==> src/rtl/mux_pkg.sv <==
// Shared constants and types for the mux_4_1 lane-select datapath.
package mux_pkg;
  localparam int unsigned N_LANES = 4;
  localparam int unsigned SEL_W   = 2;

  typedef logic [SEL_W-1:0] sel_t;
endpackage

==> src/rtl/sat_counter.sv <==
// Synchronous up-counter that sticks at its all-ones value instead of wrapping.
module sat_counter #(
  parameter int unsigned CNT_W = 8
) (
  input  logic             clk,
  input  logic             rst,
  input  logic             inc,
  output logic [CNT_W-1:0] count
);
  always_ff @(posedge clk) begin
    if (rst) begin
      count <= '0;
    end else if (inc && (count != '1)) begin
      count <= count + 1'b1;
    end
  end
endmodule

==> src/rtl/mux_4_1.sv <==
// 4:1 lane mux with combinational output plus registered copy, select-change pulse
// and per-lane saturating select counters. Optional par_q output under `MUX_PARITY_EN.
module mux_4_1
  import mux_pkg::*;
#(
  parameter int unsigned WIDTH = 1,
  parameter int unsigned CNT_W = 8
) (
  input  logic                       clk,
  input  logic                       rst,
  input  logic [N_LANES*WIDTH-1:0]   in,
  input  sel_t                       sel,
  input  logic                       en,
  output logic [WIDTH-1:0]           y,
  output logic [WIDTH-1:0]           y_q,
  output logic                       sel_chg,
  output logic [CNT_W-1:0]           cnt0,
  output logic [CNT_W-1:0]           cnt1,
  output logic [CNT_W-1:0]           cnt2,
  output logic [CNT_W-1:0]           cnt3
`ifdef MUX_PARITY_EN
  ,
  output logic                       par_q
`endif
);
  logic [WIDTH-1:0] lane_d;
  sel_t             prev_sel_q;
  logic             seen_q;
  logic             sel_chg_q;
  logic [CNT_W-1:0] cnt_q [N_LANES];

  // Full case with lane 0 as default keeps X/Z selects from inferring a latch.
  always_comb begin
    lane_d = in[0 +: WIDTH];
    case (sel)
      2'd0:    lane_d = in[0*WIDTH +: WIDTH];
      2'd1:    lane_d = in[1*WIDTH +: WIDTH];
      2'd2:    lane_d = in[2*WIDTH +: WIDTH];
      2'd3:    lane_d = in[3*WIDTH +: WIDTH];
      default: lane_d = in[0 +: WIDTH];
    endcase
  end

  assign y = lane_d;

  always_ff @(posedge clk) begin
    if (rst) begin
      y_q        <= '0;
      sel_chg_q  <= 1'b0;
      prev_sel_q <= '0;
      seen_q     <= 1'b0;
    end else if (en) begin
      y_q        <= lane_d;
      sel_chg_q  <= seen_q && (sel != prev_sel_q);
      prev_sel_q <= sel;
      seen_q     <= 1'b1;
    end else begin
      sel_chg_q  <= 1'b0;
    end
  end

  assign sel_chg = sel_chg_q;

`ifdef MUX_PARITY_EN
  always_ff @(posedge clk) begin
    if (rst) begin
      par_q <= 1'b0;
    end else if (en) begin
      par_q <= ^lane_d;
    end
  end
`endif

  for (genvar k = 0; k < N_LANES; k++) begin : g_cnt
    sat_counter #(.CNT_W(CNT_W)) u_cnt (
      .clk   (clk),
      .rst   (rst),
      .inc   (en && (sel == sel_t'(k))),
      .count (cnt_q[k])
    );
  end

  assign cnt0 = cnt_q[0];
  assign cnt1 = cnt_q[1];
  assign cnt2 = cnt_q[2];
  assign cnt3 = cnt_q[3];
endmodule

==> config.mk <==
export PLATFORM = asap7
export DESIGN_NAME = mux_4_1
export DESIGN_NICKNAME = d
export VERILOG_FILES = /design/src/rtl/mux_pkg.sv /design/src/rtl/sat_counter.sv /design/src/rtl/mux_4_1.sv
export SDC_FILE = /design/constraint.sdc
export NUM_CORES = 1
export LEC_CHECK = 0
export BUFFER_PORTS_ARGS = -buffer_cell BUFx2_ASAP7_75t_R
export CORE_MARGIN = 1
export CORE_UTILIZATION = 50
export CORNER = BC
export DETAILED_ROUTE_END_ITERATION = 10
export GPL_TIMING_DRIVEN = 0
export PLACE_DENSITY = 0.83
export SLEW_MARGIN = 0
export SYNTH_ARGS = -nofsm -noshare
export SYNTH_HDL_FRONTEND = slang
export SYNTH_HIERARCHICAL = 1
export SYNTH_MINIMUM_KEEP_SIZE = 0
export SYNTH_SLANG_ARGS = --single-unit
==> constraint.sdc <==
# times in ps, capacitances in fF
create_clock -name clk -period 230 [get_ports clk]
set_input_delay 23 -clock clk [delete_from_list [all_inputs] [get_ports clk]]
set_output_delay 23 -clock clk [all_outputs]
set_load 5 [all_outputs]
==> impl_metrics.json, run 1 <==
{
  "worst_path_dominant_cell_family": "simple AND/OR/NAND/NOR gates",
  "hold_start": "en",
  "nNetsFinal": 276,
  "cts.sink_count": 37,
  "timing.reg2reg.worst_path_depth": 4,
  "comb_power_share": 0.100,
  "slew_headroom": 0.731,
  "netlist.area_leader.share": 0.403,
  "fin_tns_setup_ps": 0,
  "tritoncts_buffers": 5,
  "detailedRoute.firstPassIterationCount": 3,
  "drt_iter0_markers": 35,
  "worst_ep_required_time_ps": 270,
  "cts_hold_repair.buffers": 0,
  "power.switching_uw": 107,
  "synth-seq-area-share": 0.403,
  "cts_htree_levels": 2,
  "hpwlAfterDp_um": 356,
  "dpl_worst_slack_ps": 30.8,
  "first_global_vias": 1852,
  "power_switching_share": 0.257,
  "rsz0062_at_grt": "no",
  "synth_area_per_cell_um2": 0.123,
  "io_buffers": 43,
  "start_util": 0.523,
  "detail_route.wirelength_um": 471,
  "clock_pin_slew_worst_setup_and_hold_paths_ps": 25,
  "final_cell_area_um2": 32.0,
  "post_cts_resize_count": 0,
  "rows": 26,
  "layout-area-overhead-vs-synth_pct": 19.5,
  "cp_slowest_cell": "DFFHQNx1_ASAP7_75t_R",
  "ys_top_cells_by_area": "DFFHQNx1_ASAP7_75t_R (40%), INVx1_ASAP7_75t_R (7.7%), OA211x2_ASAP7_75t_R (6.1%), NOR2x1_ASAP7_75t_R (5.6%), AOI211x1_ASAP7_75t_R (5.2%)",
  "slew_viol_final": 0,
  "num_antenna_cells": 0,
  "achievable-frequency_ghz": 6.09,
  "dr_wl_m3_um": 222,
  "reg2reg_to": "g_cnt[1].u_cnt/count[6]",
  "postCtsSetupRepairBufs": 0,
  "worst_setup_end_kind": "flop",
  "power_density_mw_per_mm2": 13000,
  "groute.usage.overall": 0.0679,
  "layout_worst_path_cycle_share": 0.714,
  "vias": 1993,
  "synth_largest_area_cell": "DFFHQNx1_ASAP7_75t_R",
  "drt_drc_violations_left": 0,
  "timing.critical_path.arrival_ps": 204,
  "critical_path.most_common_cell": "OR3x1_ASAP7_75t_R",
  "clk_path_buf_depth": 2,
  "dieHeight_um": 9.32,
  "seq_power_share": 0.599,
  "die_w_um": 9.32,
  "worst_path_largest_cell_delay_ps": 55,
  "ys_types": 22,
  "synthesis.area_um2": 26.8,
  "timing.final.hold_violations": 0,
  "worstPathCellList": "OR3x1, OR4x1, OR3x1, OA211x2",
  "synthCells": 217,
  "tritoncts": "done",
  "post_drt_wl_per_cell_um": 1.47,
  "route.layer.m2.wl_um": 186,
  "worst_hold_path.num_cells": 3,
  "clock_latency_at_the_later_pin_of_the_worst_skew_pair_ps": 38,
  "finalSetupViolations": 0,
  "grt_pass1_wl_um": 782,
  "die_area_um2": 86.8,
  "crit_start": "g_cnt[1].u_cnt/count[3]",
  "hold_end": "y_q",
  "reg2reg_setup_slack_ps": 66,
  "yosys_warnings": 36,
  "worstMarginPinSlew_ps": 86.1,
  "layout.filler_cells": 311,
  "peakVddDrop_mv": 2.84,
  "cts_root_buf": "BUFx2_ASAP7_75t_R",
  "core_area_um2": 51.2,
  "pin_count": 44,
  "maxCapViolations": 0,
  "power.static_leakage_nw": 19.3,
  "outcome": "finished clean",
  "grt_overflow_total": 0,
  "final_util": 0.626,
  "drt-vias-per-instance": 6.23,
  "layout-drive-gt1-share": 0.354,
  "critical_path.n_buffers_inverters": 0,
  "clock_skew_ps": 2.75,
  "min-delay-path-class": "in -> reg",
  "worst_r2r_startpoint": "g_cnt[1].u_cnt/count[3]",
  "sum_of_m4_wire_segment_lengths_after_detailed_routing_um": 42,
  "internal_power_uw": 308,
  "synthesis.nets": 226,
  "gp_congestion": 0.533,
  "time_the_worst_path_needs_with_i_o_delays_and_setup_ps": 164,
  "layout_setup_ws_ps": 65.8,
  "grt_max_degree": 22,
  "clock_power_share": 0.301,
  "crit_type": "reg -> reg",
  "placement.cell_area_um2": 31.4,
  "ant_nets": 0,
  "synth-seq-cells": 37,
  "crit_fanout": 6,
  "startpoint_kind_of_the_worst_setup_timing_path": "flop"
}
## metrics by stage
step / hold WS (ps) / total power, mW / instances
6_report: 12.5 / 0.415 / 320
5_1_grt: 12.1 / 0.424 / 320
4_1_cts: 12.0 / 0.416 / 320
3_5_place_dp: 38.8 / 0.300 / 312
3_3_place_gp: 38.7 / 0.300 / 312
2_1_floorplan: 17.7 / 0.286 / 217
## state kept, by name (all words and copies together) (netlist names)
register and flops:
g_cnt.u_cnt/count 32, prev_sel_q 2, seen_q 1, sel_chg 1
y_q 1
## cell type report
type	instances	area [µm²]	share of cell area
Timing Repair Buffer	43	3.13	0.0979
Multi-Input combinational cell	127	13.5	0.422
Clock buffer	8	0.583	0.0182
Inverter	48	2.11	0.0660
Buffer	5	0.365	0.0114
Tap cell	52	1.52	0.0474
Sequential cell	37	10.8	0.337
## per-layer routing
| layer | GRT usage | part of all wire | up-vias |
|---|---|---|---|
| M2 | 0.146 | 0.39 | 1032 |
| M3 | 0.132 | 0.47 | 101 |
| M4 | 0.0328 | 0.089 | 29 |
| M5 | 0.0225 | 0.042 | 0 |
| M7 | 0 | 0 | - |
| M1 | - | - | 831 |
| M6 | 0 | 0 | 0 |
## cell usage in the layout (no fill, tap or decap)
cell                  count
OR3x1_ASAP7_75t_R         8
OA21x2_ASAP7_75t_R        2
XNOR2x2_ASAP7_75t_R       4
AOI211x1_ASAP7_75t_R      8
AND3x1_ASAP7_75t_R       14
OA211x2_ASAP7_75t_R      14
NOR2x1_ASAP7_75t_R       17
AOI21x1_ASAP7_75t_R       4
OAI21x1_ASAP7_75t_R       4
AO222x2_ASAP7_75t_R       1
INVx2_ASAP7_75t_R         1
XOR2x2_ASAP7_75t_R        2
AO211x2_ASAP7_75t_R       1
DFFHQNx1_ASAP7_75t_R     37
AND2x2_ASAP7_75t_R       10
OR4x2_ASAP7_75t_R         4
NAND2x1_ASAP7_75t_R       7
AO21x1_ASAP7_75t_R       10
BUFx2_ASAP7_75t_R        56
AND4x1_ASAP7_75t_R        5
OR4x1_ASAP7_75t_R        12
INVx1_ASAP7_75t_R        47
## Yosys cell counts
cell type             number
OR4x2_ASAP7_75t_R          4
AO21x1_ASAP7_75t_R        10
INVx1_ASAP7_75t_R         47
OAI21x1_ASAP7_75t_R        4
XNOR2x2_ASAP7_75t_R        4
AOI211x1_ASAP7_75t_R       8
INVx2_ASAP7_75t_R          1
OR3x1_ASAP7_75t_R          8
DFFHQNx1_ASAP7_75t_R      37
AO222x2_ASAP7_75t_R        1
BUFx2_ASAP7_75t_R          5
OA211x2_ASAP7_75t_R       14
AND4x1_ASAP7_75t_R         5
OA21x2_ASAP7_75t_R         2
AOI21x1_ASAP7_75t_R        4
XOR2x2_ASAP7_75t_R         2
AO211x2_ASAP7_75t_R        1
NAND2x1_ASAP7_75t_R        7
OR4x1_ASAP7_75t_R         12
NOR2x1_ASAP7_75t_R        17
AND2x2_ASAP7_75t_R        10
AND3x1_ASAP7_75t_R        14
## logic make-up (layout without fill, tap and decap cells)
kind of cell / after synthesis / after routing / share of synthesized area
AOI/OAI and AO/OA: 44 / 44 / 0.204
xor gates and xnor gates: 6 / 6 / 0.0359
buffers and inverters: 53 / 104 / 0.0925
DFF: 37 / 37 / 0.403
and+or+nand+nor: 77 / 77 / 0.265
## tightest hold or removal path, cell delays in order
cell,delay [ps]
BUFx2_ASAP7_75t_R,13
NOR2x1_ASAP7_75t_R,7
AO222x2_ASAP7_75t_R,21
## how the worst max path moves through the flow
stage	end	slack, ps	cells past startpoint
final	g_cnt[1].u_cnt/count[6]	66	4
after global routing	g_cnt[1].u_cnt/count[6]	63	4
after CTS	g_cnt[1].u_cnt/count[6]	67	4
after detailed placement	g_cnt[1].u_cnt/count[6]	31	7
after global placement	g_cnt[0].u_cnt/count[6]	32	7
after floorplan	g_cnt[0].u_cnt/count[6]	58	6
## power groups by stage
stage	registers, mW	clock network [mW]	logic [mW]
2_1_floorplan	0.258	0	0.0282
3_3_place_gp	0.258	0	0.0415
3_5_place_dp	0.258	0	0.0418
4_1_cts	0.248	0.126	0.0419
5_1_grt	0.249	0.132	0.0434
6_report	0.248	0.125	0.0416
No activity file was read; power rests on OpenSTA's default activity.
==> inputs of run 2 (changes only) <==
--- a/config.mk
+++ b/config.mk
@@ -11,7 +11,7 @@
 export CORNER = BC
 export DETAILED_ROUTE_END_ITERATION = 10
 export GPL_TIMING_DRIVEN = 0
-export PLACE_DENSITY = 0.83
+export PLACE_DENSITY = 0.86
 export SLEW_MARGIN = 0
 export SYNTH_ARGS = -nofsm -noshare
 export SYNTH_HDL_FRONTEND = slang
==> constraint.sdc (replaced) <==
# times in ps, capacitances in fF
create_clock -name clk -period 150 [get_ports clk]
set_input_delay 15 -clock clk [delete_from_list [all_inputs] [get_ports clk]]
set_output_delay 15 -clock clk [all_outputs]
set_load 5 [all_outputs]
==> impl_metrics.json, run 2 (same netlist as run 1, synthesis figures left out) <==
{
  "worst_path_largest_cell_delay_ps": 48,
  "failed_checks": "setup timing",
  "clock_skew_ps": 3.11,
  "clk_path_buf_depth": 2,
  "crit_fanout": 4,
  "achievable-frequency_ghz": 6.54,
  "grt_pass1_wl_um": 864,
  "cts_hold_repair.buffers": 0,
  "worst_setup_end_kind": "flop",
  "drt-vias-per-instance": 6.22,
  "cts.sink_count": 37,
  "layout.cells.most_common": "BUFx2_ASAP7_75t_R",
  "mostFrequentLayoutCells": "BUFx2_ASAP7_75t_R (51), INVx1_ASAP7_75t_R (47), BUFx3_ASAP7_75t_R (37)",
  "post_drt_wl_per_cell_um": 1.54,
  "worstPathCellList": "OR3x1, OR4x1, OR3x1, AOI21x1",
  "die_w_um": 9.32,
  "worst_ep_required_time_ps": 177,
  "cp_slowest_cell": "DFFHQNx1_ASAP7_75t_R",
  "slew_headroom": 0.710,
  "power_switching_share": 0.237,
  "layout.filler_cells": 296,
  "io_buffers": 43,
  "num_antenna_cells": 0,
  "timing.final.hold_violations": 0,
  "min-delay-path-class": "in -> reg",
  "clock_power_share": 0.376,
  "layout-drive-gt1-share": 0.472,
  "timing.critical_path.arrival_ps": 179,
  "rsz0062_at_grt": "yes",
  "power.switching_uw": 170,
  "clock_pin_slew_worst_setup_and_hold_paths_ps": 24,
  "layout_setup_ws_ps": -2.89,
  "die_area_um2": 86.8,
  "worst_hold_path.num_cells": 3,
  "largest_register_ff_count": 32,
  "regMostFlops": "g_cnt.u_cnt/count",
  "ant_nets": 0,
  "cts_root_buf": "BUFx2_ASAP7_75t_R",
  "final_util": 0.701,
  "drt_iter0_markers": 12,
  "startpoint_kind_of_the_worst_setup_timing_path": "flop",
  "vias": 2208,
  "grt_overflow_total": 0,
  "drt_drc_violations_left": 0,
  "finalSetupViolations": 6,
  "tritoncts_buffers": 5,
  "grt_max_degree": 22,
  "rows": 26,
  "detailedRoute.firstPassIterationCount": 2,
  "tritoncts": "done",
  "time_the_worst_path_needs_with_i_o_delays_and_setup_ps": 153,
  "gp_congestion": 0.524,
  "start_util": 0.523,
  "clock_latency_at_the_later_pin_of_the_worst_skew_pair_ps": 39,
  "seq_power_share": 0.531,
  "cts_htree_levels": 2,
  "hpwlAfterDp_um": 368,
  "layout_worst_path_cycle_share": 1.02,
  "power.static_leakage_nw": 25.8,
  "dieHeight_um": 9.32,
  "pin_count": 44,
  "maxCapViolations": 0,
  "internal_power_uw": 547,
  "layout-area-overhead-vs-synth_pct": 33.9,
  "slew_viol_final": 0,
  "dpl_worst_slack_ps": -33.4,
  "nNetsFinal": 311,
  "detail_route.wirelength_um": 545,
  "worstMarginPinSlew_ps": 92.8,
  "design_power_total_uw": 717,
  "outcome": "complete, but fails checks",
  "groute.usage.overall": 0.0749,
  "critical_path.most_common_cell": "OR3x1_ASAP7_75t_R",
  "peakVddDrop_mv": 4.82,
  "comb_power_share": 0.092,
  "timing.reg2reg.worst_path_depth": 4,
  "crit_type": "reg -> reg",
  "first_global_vias": 2077,
  "core_area_um2": 51.2,
  "power_density_mw_per_mm2": 20000,
  "largestRegisters": "g_cnt.u_cnt/count (32), prev_sel_q (2)"
}
[run 2: per-layer routing]
| metal | vias up | GRT usage | wire length (µm) |
|---|---|---|---|
| M6 | 0 | 0 | 0 |
| M5 | 0 | 0.0206 | 15 |
| M2 | 1165 | 0.154 | 214 |
| M4 | 24 | 0.0370 | 48 |
| M7 | - | 0 | 0 |
| M3 | 118 | 0.153 | 267 |
| M1 | 901 | - | - |
[run 2: worst max-delay path: cells and delay by family (launching register included)]
kind,cells,cell delay (ps)
AOI/OAI and AO/OA,1,10
and+or+nand+nor,3,83
DFF,1,48
[run 2: final timing paths]
path                           startpoint  slack (ps)                 endpoint
hold / removal                         en           4                      y_q
setup reg to reg  g_cnt[3].u_cnt/count[4]          -3  g_cnt[3].u_cnt/count[7]
hold reg to reg   g_cnt[2].u_cnt/count[7]          41  g_cnt[2].u_cnt/count[7]
setup / recovery  g_cnt[3].u_cnt/count[4]          -3  g_cnt[3].u_cnt/count[7]
[run 2: repair_timing]
| action | in CTS | in global routing |
|---|---|---|
| pin swaps | 4 | 10 |
| setup buffers | 25 | 10 |
| setup endpoints to repair | 19 | 17 |
| gates resized for setup | 1 | 7 |
[run 2: area by class of cell]
type                       instances  area (µm²)  share of cell area
inverter                          48        2.11              0.0589
multi-input combinational        127        13.8               0.386
timing repair buffer              78        6.24               0.174
clock buffer                       8       0.904              0.0252
tap                               52        1.52              0.0423
buffer                             5       0.394              0.0110
sequential                        37        10.9               0.303
[run 2: per-stage QoR]
stage / hold WS [ps] / cell area [µm²] / std cells / setup TNS [ps]
final: 4.31 / 35.9 / 355 / -8.08
after global routing: 2.99 / 35.9 / 355 / -21.7
after global placement: 38.4 / 31.8 / 312 / -320
after floorplan: 9.73 / 27.1 / 217 / -79.4
after detailed placement: 38.7 / 31.8 / 312 / -344
after CTS: 3.25 / 34.9 / 345 / -6.97
[run 2: power groups by stage]
stage	Combinational (mW)	Sequential (mW)	Clock, mW
2_1_floorplan	0.0451	0.395	0
3_3_place_gp	0.0657	0.396	0
3_5_place_dp	0.0662	0.396	0
4_1_cts	0.0664	0.381	0.270
5_1_grt	0.0692	0.381	0.280
6_report	0.0663	0.381	0.270
==> inputs of run 3 (changes only) <==
--- a/config.mk
+++ b/config.mk
@@ -5,7 +5,7 @@
 export SDC_FILE = /design/constraint.sdc
 export NUM_CORES = 1
 export LEC_CHECK = 0
-export BUFFER_PORTS_ARGS = -buffer_cell BUFx2_ASAP7_75t_R
+export BUFFER_PORTS_ARGS = -buffer_cell BUFx4_ASAP7_75t_R
 export CORE_MARGIN = 1
 export CORE_UTILIZATION = 50
 export CORNER = BC
==> impl_metrics.json, run 3 (same netlist as run 1, synthesis figures left out) <==
{
  "io_buffers": 43,
  "worst_ep_required_time_ps": 190,
  "startpoint_kind_of_the_worst_setup_timing_path": "flop",
  "worstMarginPinSlew_ps": 59.9,
  "timing.critical_path.arrival_ps": 195,
  "tritoncts": "done",
  "mostFrequentLayoutCells": "INVx1_ASAP7_75t_R (47), BUFx4_ASAP7_75t_R (40), BUFx3_ASAP7_75t_R (36)",
  "critical_path.most_common_cell": "OR3x1_ASAP7_75t_R",
  "failed_checks": "setup timing",
  "clock_power_share": 0.291,
  "power_density_mw_per_mm2": 17100,
  "fin_tns_setup_ps": -8.88,
  "nNetsFinal": 316,
  "placement.cell_area_um2": 33.0,
  "achievable-frequency_ghz": 6.46,
  "multi_input_area_um2": 13.8,
  "maxCapViolations": 0,
  "outcome": "complete, but fails checks",
  "largestRegisters": "g_cnt.u_cnt/count (32), prev_sel_q (2)",
  "layout.cells.most_common": "INVx1_ASAP7_75t_R",
  "final_cell_area_um2": 37.4,
  "crit_type": "reg -> reg",
  "num_antenna_cells": 0,
  "grt_pass1_wl_um": 848,
  "time_the_worst_path_needs_with_i_o_delays_and_setup_ps": 155,
  "peakVddDrop_mv": 5.03,
  "gp_congestion": 0.525,
  "die_w_um": 9.32,
  "slew_headroom": 0.813,
  "first_global_vias": 2063,
  "vias": 2214,
  "final_util": 0.731,
  "layout-area-overhead-vs-synth_pct": 39.6,
  "worstPathCellList": "OR3x1, OR4x1, OR3x1, OA211x2",
  "layout_worst_path_cycle_share": 1.03,
  "layout_setup_ws_ps": -4.74,
  "rsz0062_at_grt": "yes",
  "regMostFlops": "g_cnt.u_cnt/count",
  "design_power_total_uw": 641,
  "comb_power_share": 0.115,
  "pin_count": 44,
  "slew_viol_final": 0,
  "finalSetupViolations": 3,
  "power.static_leakage_nw": 28.2,
  "tritoncts_buffers": 5,
  "largest_register_ff_count": 32,
  "die_area_um2": 86.8,
  "hpwlAfterDp_um": 362,
  "power.switching_uw": 161,
  "ant_nets": 0,
  "sequential_cell_area_um2": 10.9,
  "cts.sink_count": 37,
  "worst_path_largest_cell_delay_ps": 48,
  "drt-vias-per-instance": 6.17,
  "hold_start": "en",
  "drt_drc_violations_left": 0,
  "cp_slowest_cell": "DFFHQNx1_ASAP7_75t_R",
  "crit_start": "g_cnt[1].u_cnt/count[4]",
  "clock_latency_at_the_later_pin_of_the_worst_skew_pair_ps": 38,
  "timing.final.hold_violations": 0,
  "hold-worst-slack_ps": 6.78,
  "clk_path_buf_depth": 2,
  "worst_setup_end_kind": "flop",
  "start_util": 0.523,
  "grt_max_degree": 22,
  "grt_overflow_total": 0,
  "core_area_um2": 51.2,
  "dieHeight_um": 9.32,
  "rows": 26,
  "layout.filler_cells": 264,
  "worst_r2r_startpoint": "g_cnt[1].u_cnt/count[4]",
  "crit_fanout": 4,
  "detailedRoute.firstPassIterationCount": 3,
  "groute.usage.overall": 0.0746,
  "cts_htree_levels": 2,
  "drt_iter0_markers": 38,
  "post_drt_wl_per_cell_um": 1.47,
  "internal_power_uw": 480,
  "detail_route.wirelength_um": 527,
  "power_switching_share": 0.251,
  "layout-drive-gt1-share": 0.476,
  "clock_skew_ps": 3.29,
  "min-delay-path-class": "in -> reg",
  "cts_root_buf": "BUFx2_ASAP7_75t_R",
  "seq_power_share": 0.594,
  "clock_pin_slew_worst_setup_and_hold_paths_ps": 24
}
run 3: cell type report:
cell class,count,area share
sequential,37,0.290
inverter,48,0.0565
timing repair buffer,83,0.218
buffer,5,0.0105
multi-input combinational,127,0.370
tap,52,0.0405
clock buffer,7,0.0148
run 3: critical path, delay by kind of cell, from the launching register on:
family	cells	cell delay [ps]
simple gates	3	85
flops	1	48
compound gates	1	23
run 3: stage by stage:
step / setup WS (ps) / cells
after floorplan: -11.7 / 217
after global placement: -34.4 / 312
after detailed placement: -35.2 / 312
after CTS: -1.91 / 347
after global routing: -6.60 / 359
final: -4.74 / 359
run 3: per-layer routing:
metal  routed length [µm]  vias up  share of wire  global-route usage
M1                      -      910              -                   -
M5                     17        0          0.032              0.0250
M4                     40       23          0.076              0.0328
M7                      0        -              0                   0
M6                      0        0              0                   0
M3                    259      101           0.49               0.148
M2                    209     1180           0.40               0.158
run 3: what timing repair did:
action / CTS / global route
hold buffers: 2 / 0
endpoints found under the setup margin: 20 / 21
pin swaps: 8 / 17
resized for setup: 1 / 15
setup buffers: 26 / 12
hold endpoints to repair: 1 / 0
run 3: power groups by stage:
| stage | Combinational [mW] | Clock (mW) | Sequential [mW] |
|---|---|---|---|
| after CTS | 0.0734 | 0.187 | 0.381 |
| after floorplan | 0.0451 | 0 | 0.395 |
| after detailed placement | 0.0721 | 0 | 0.396 |
| final | 0.0734 | 0.187 | 0.381 |
| after global placement | 0.0715 | 0 | 0.396 |
| after global routing | 0.0762 | 0.199 | 0.381 |
run 3: final timing paths:
| kind | to | slack, ps | cells after the start |
|---|---|---|---|
| min | y_q | 7 | 3 |
| min reg2reg | g_cnt[1].u_cnt/count[7] | 39 | 1 |
| max reg2reg | g_cnt[1].u_cnt/count[6] | -5 | 4 |
| max | g_cnt[1].u_cnt/count[6] | -5 | 4 |
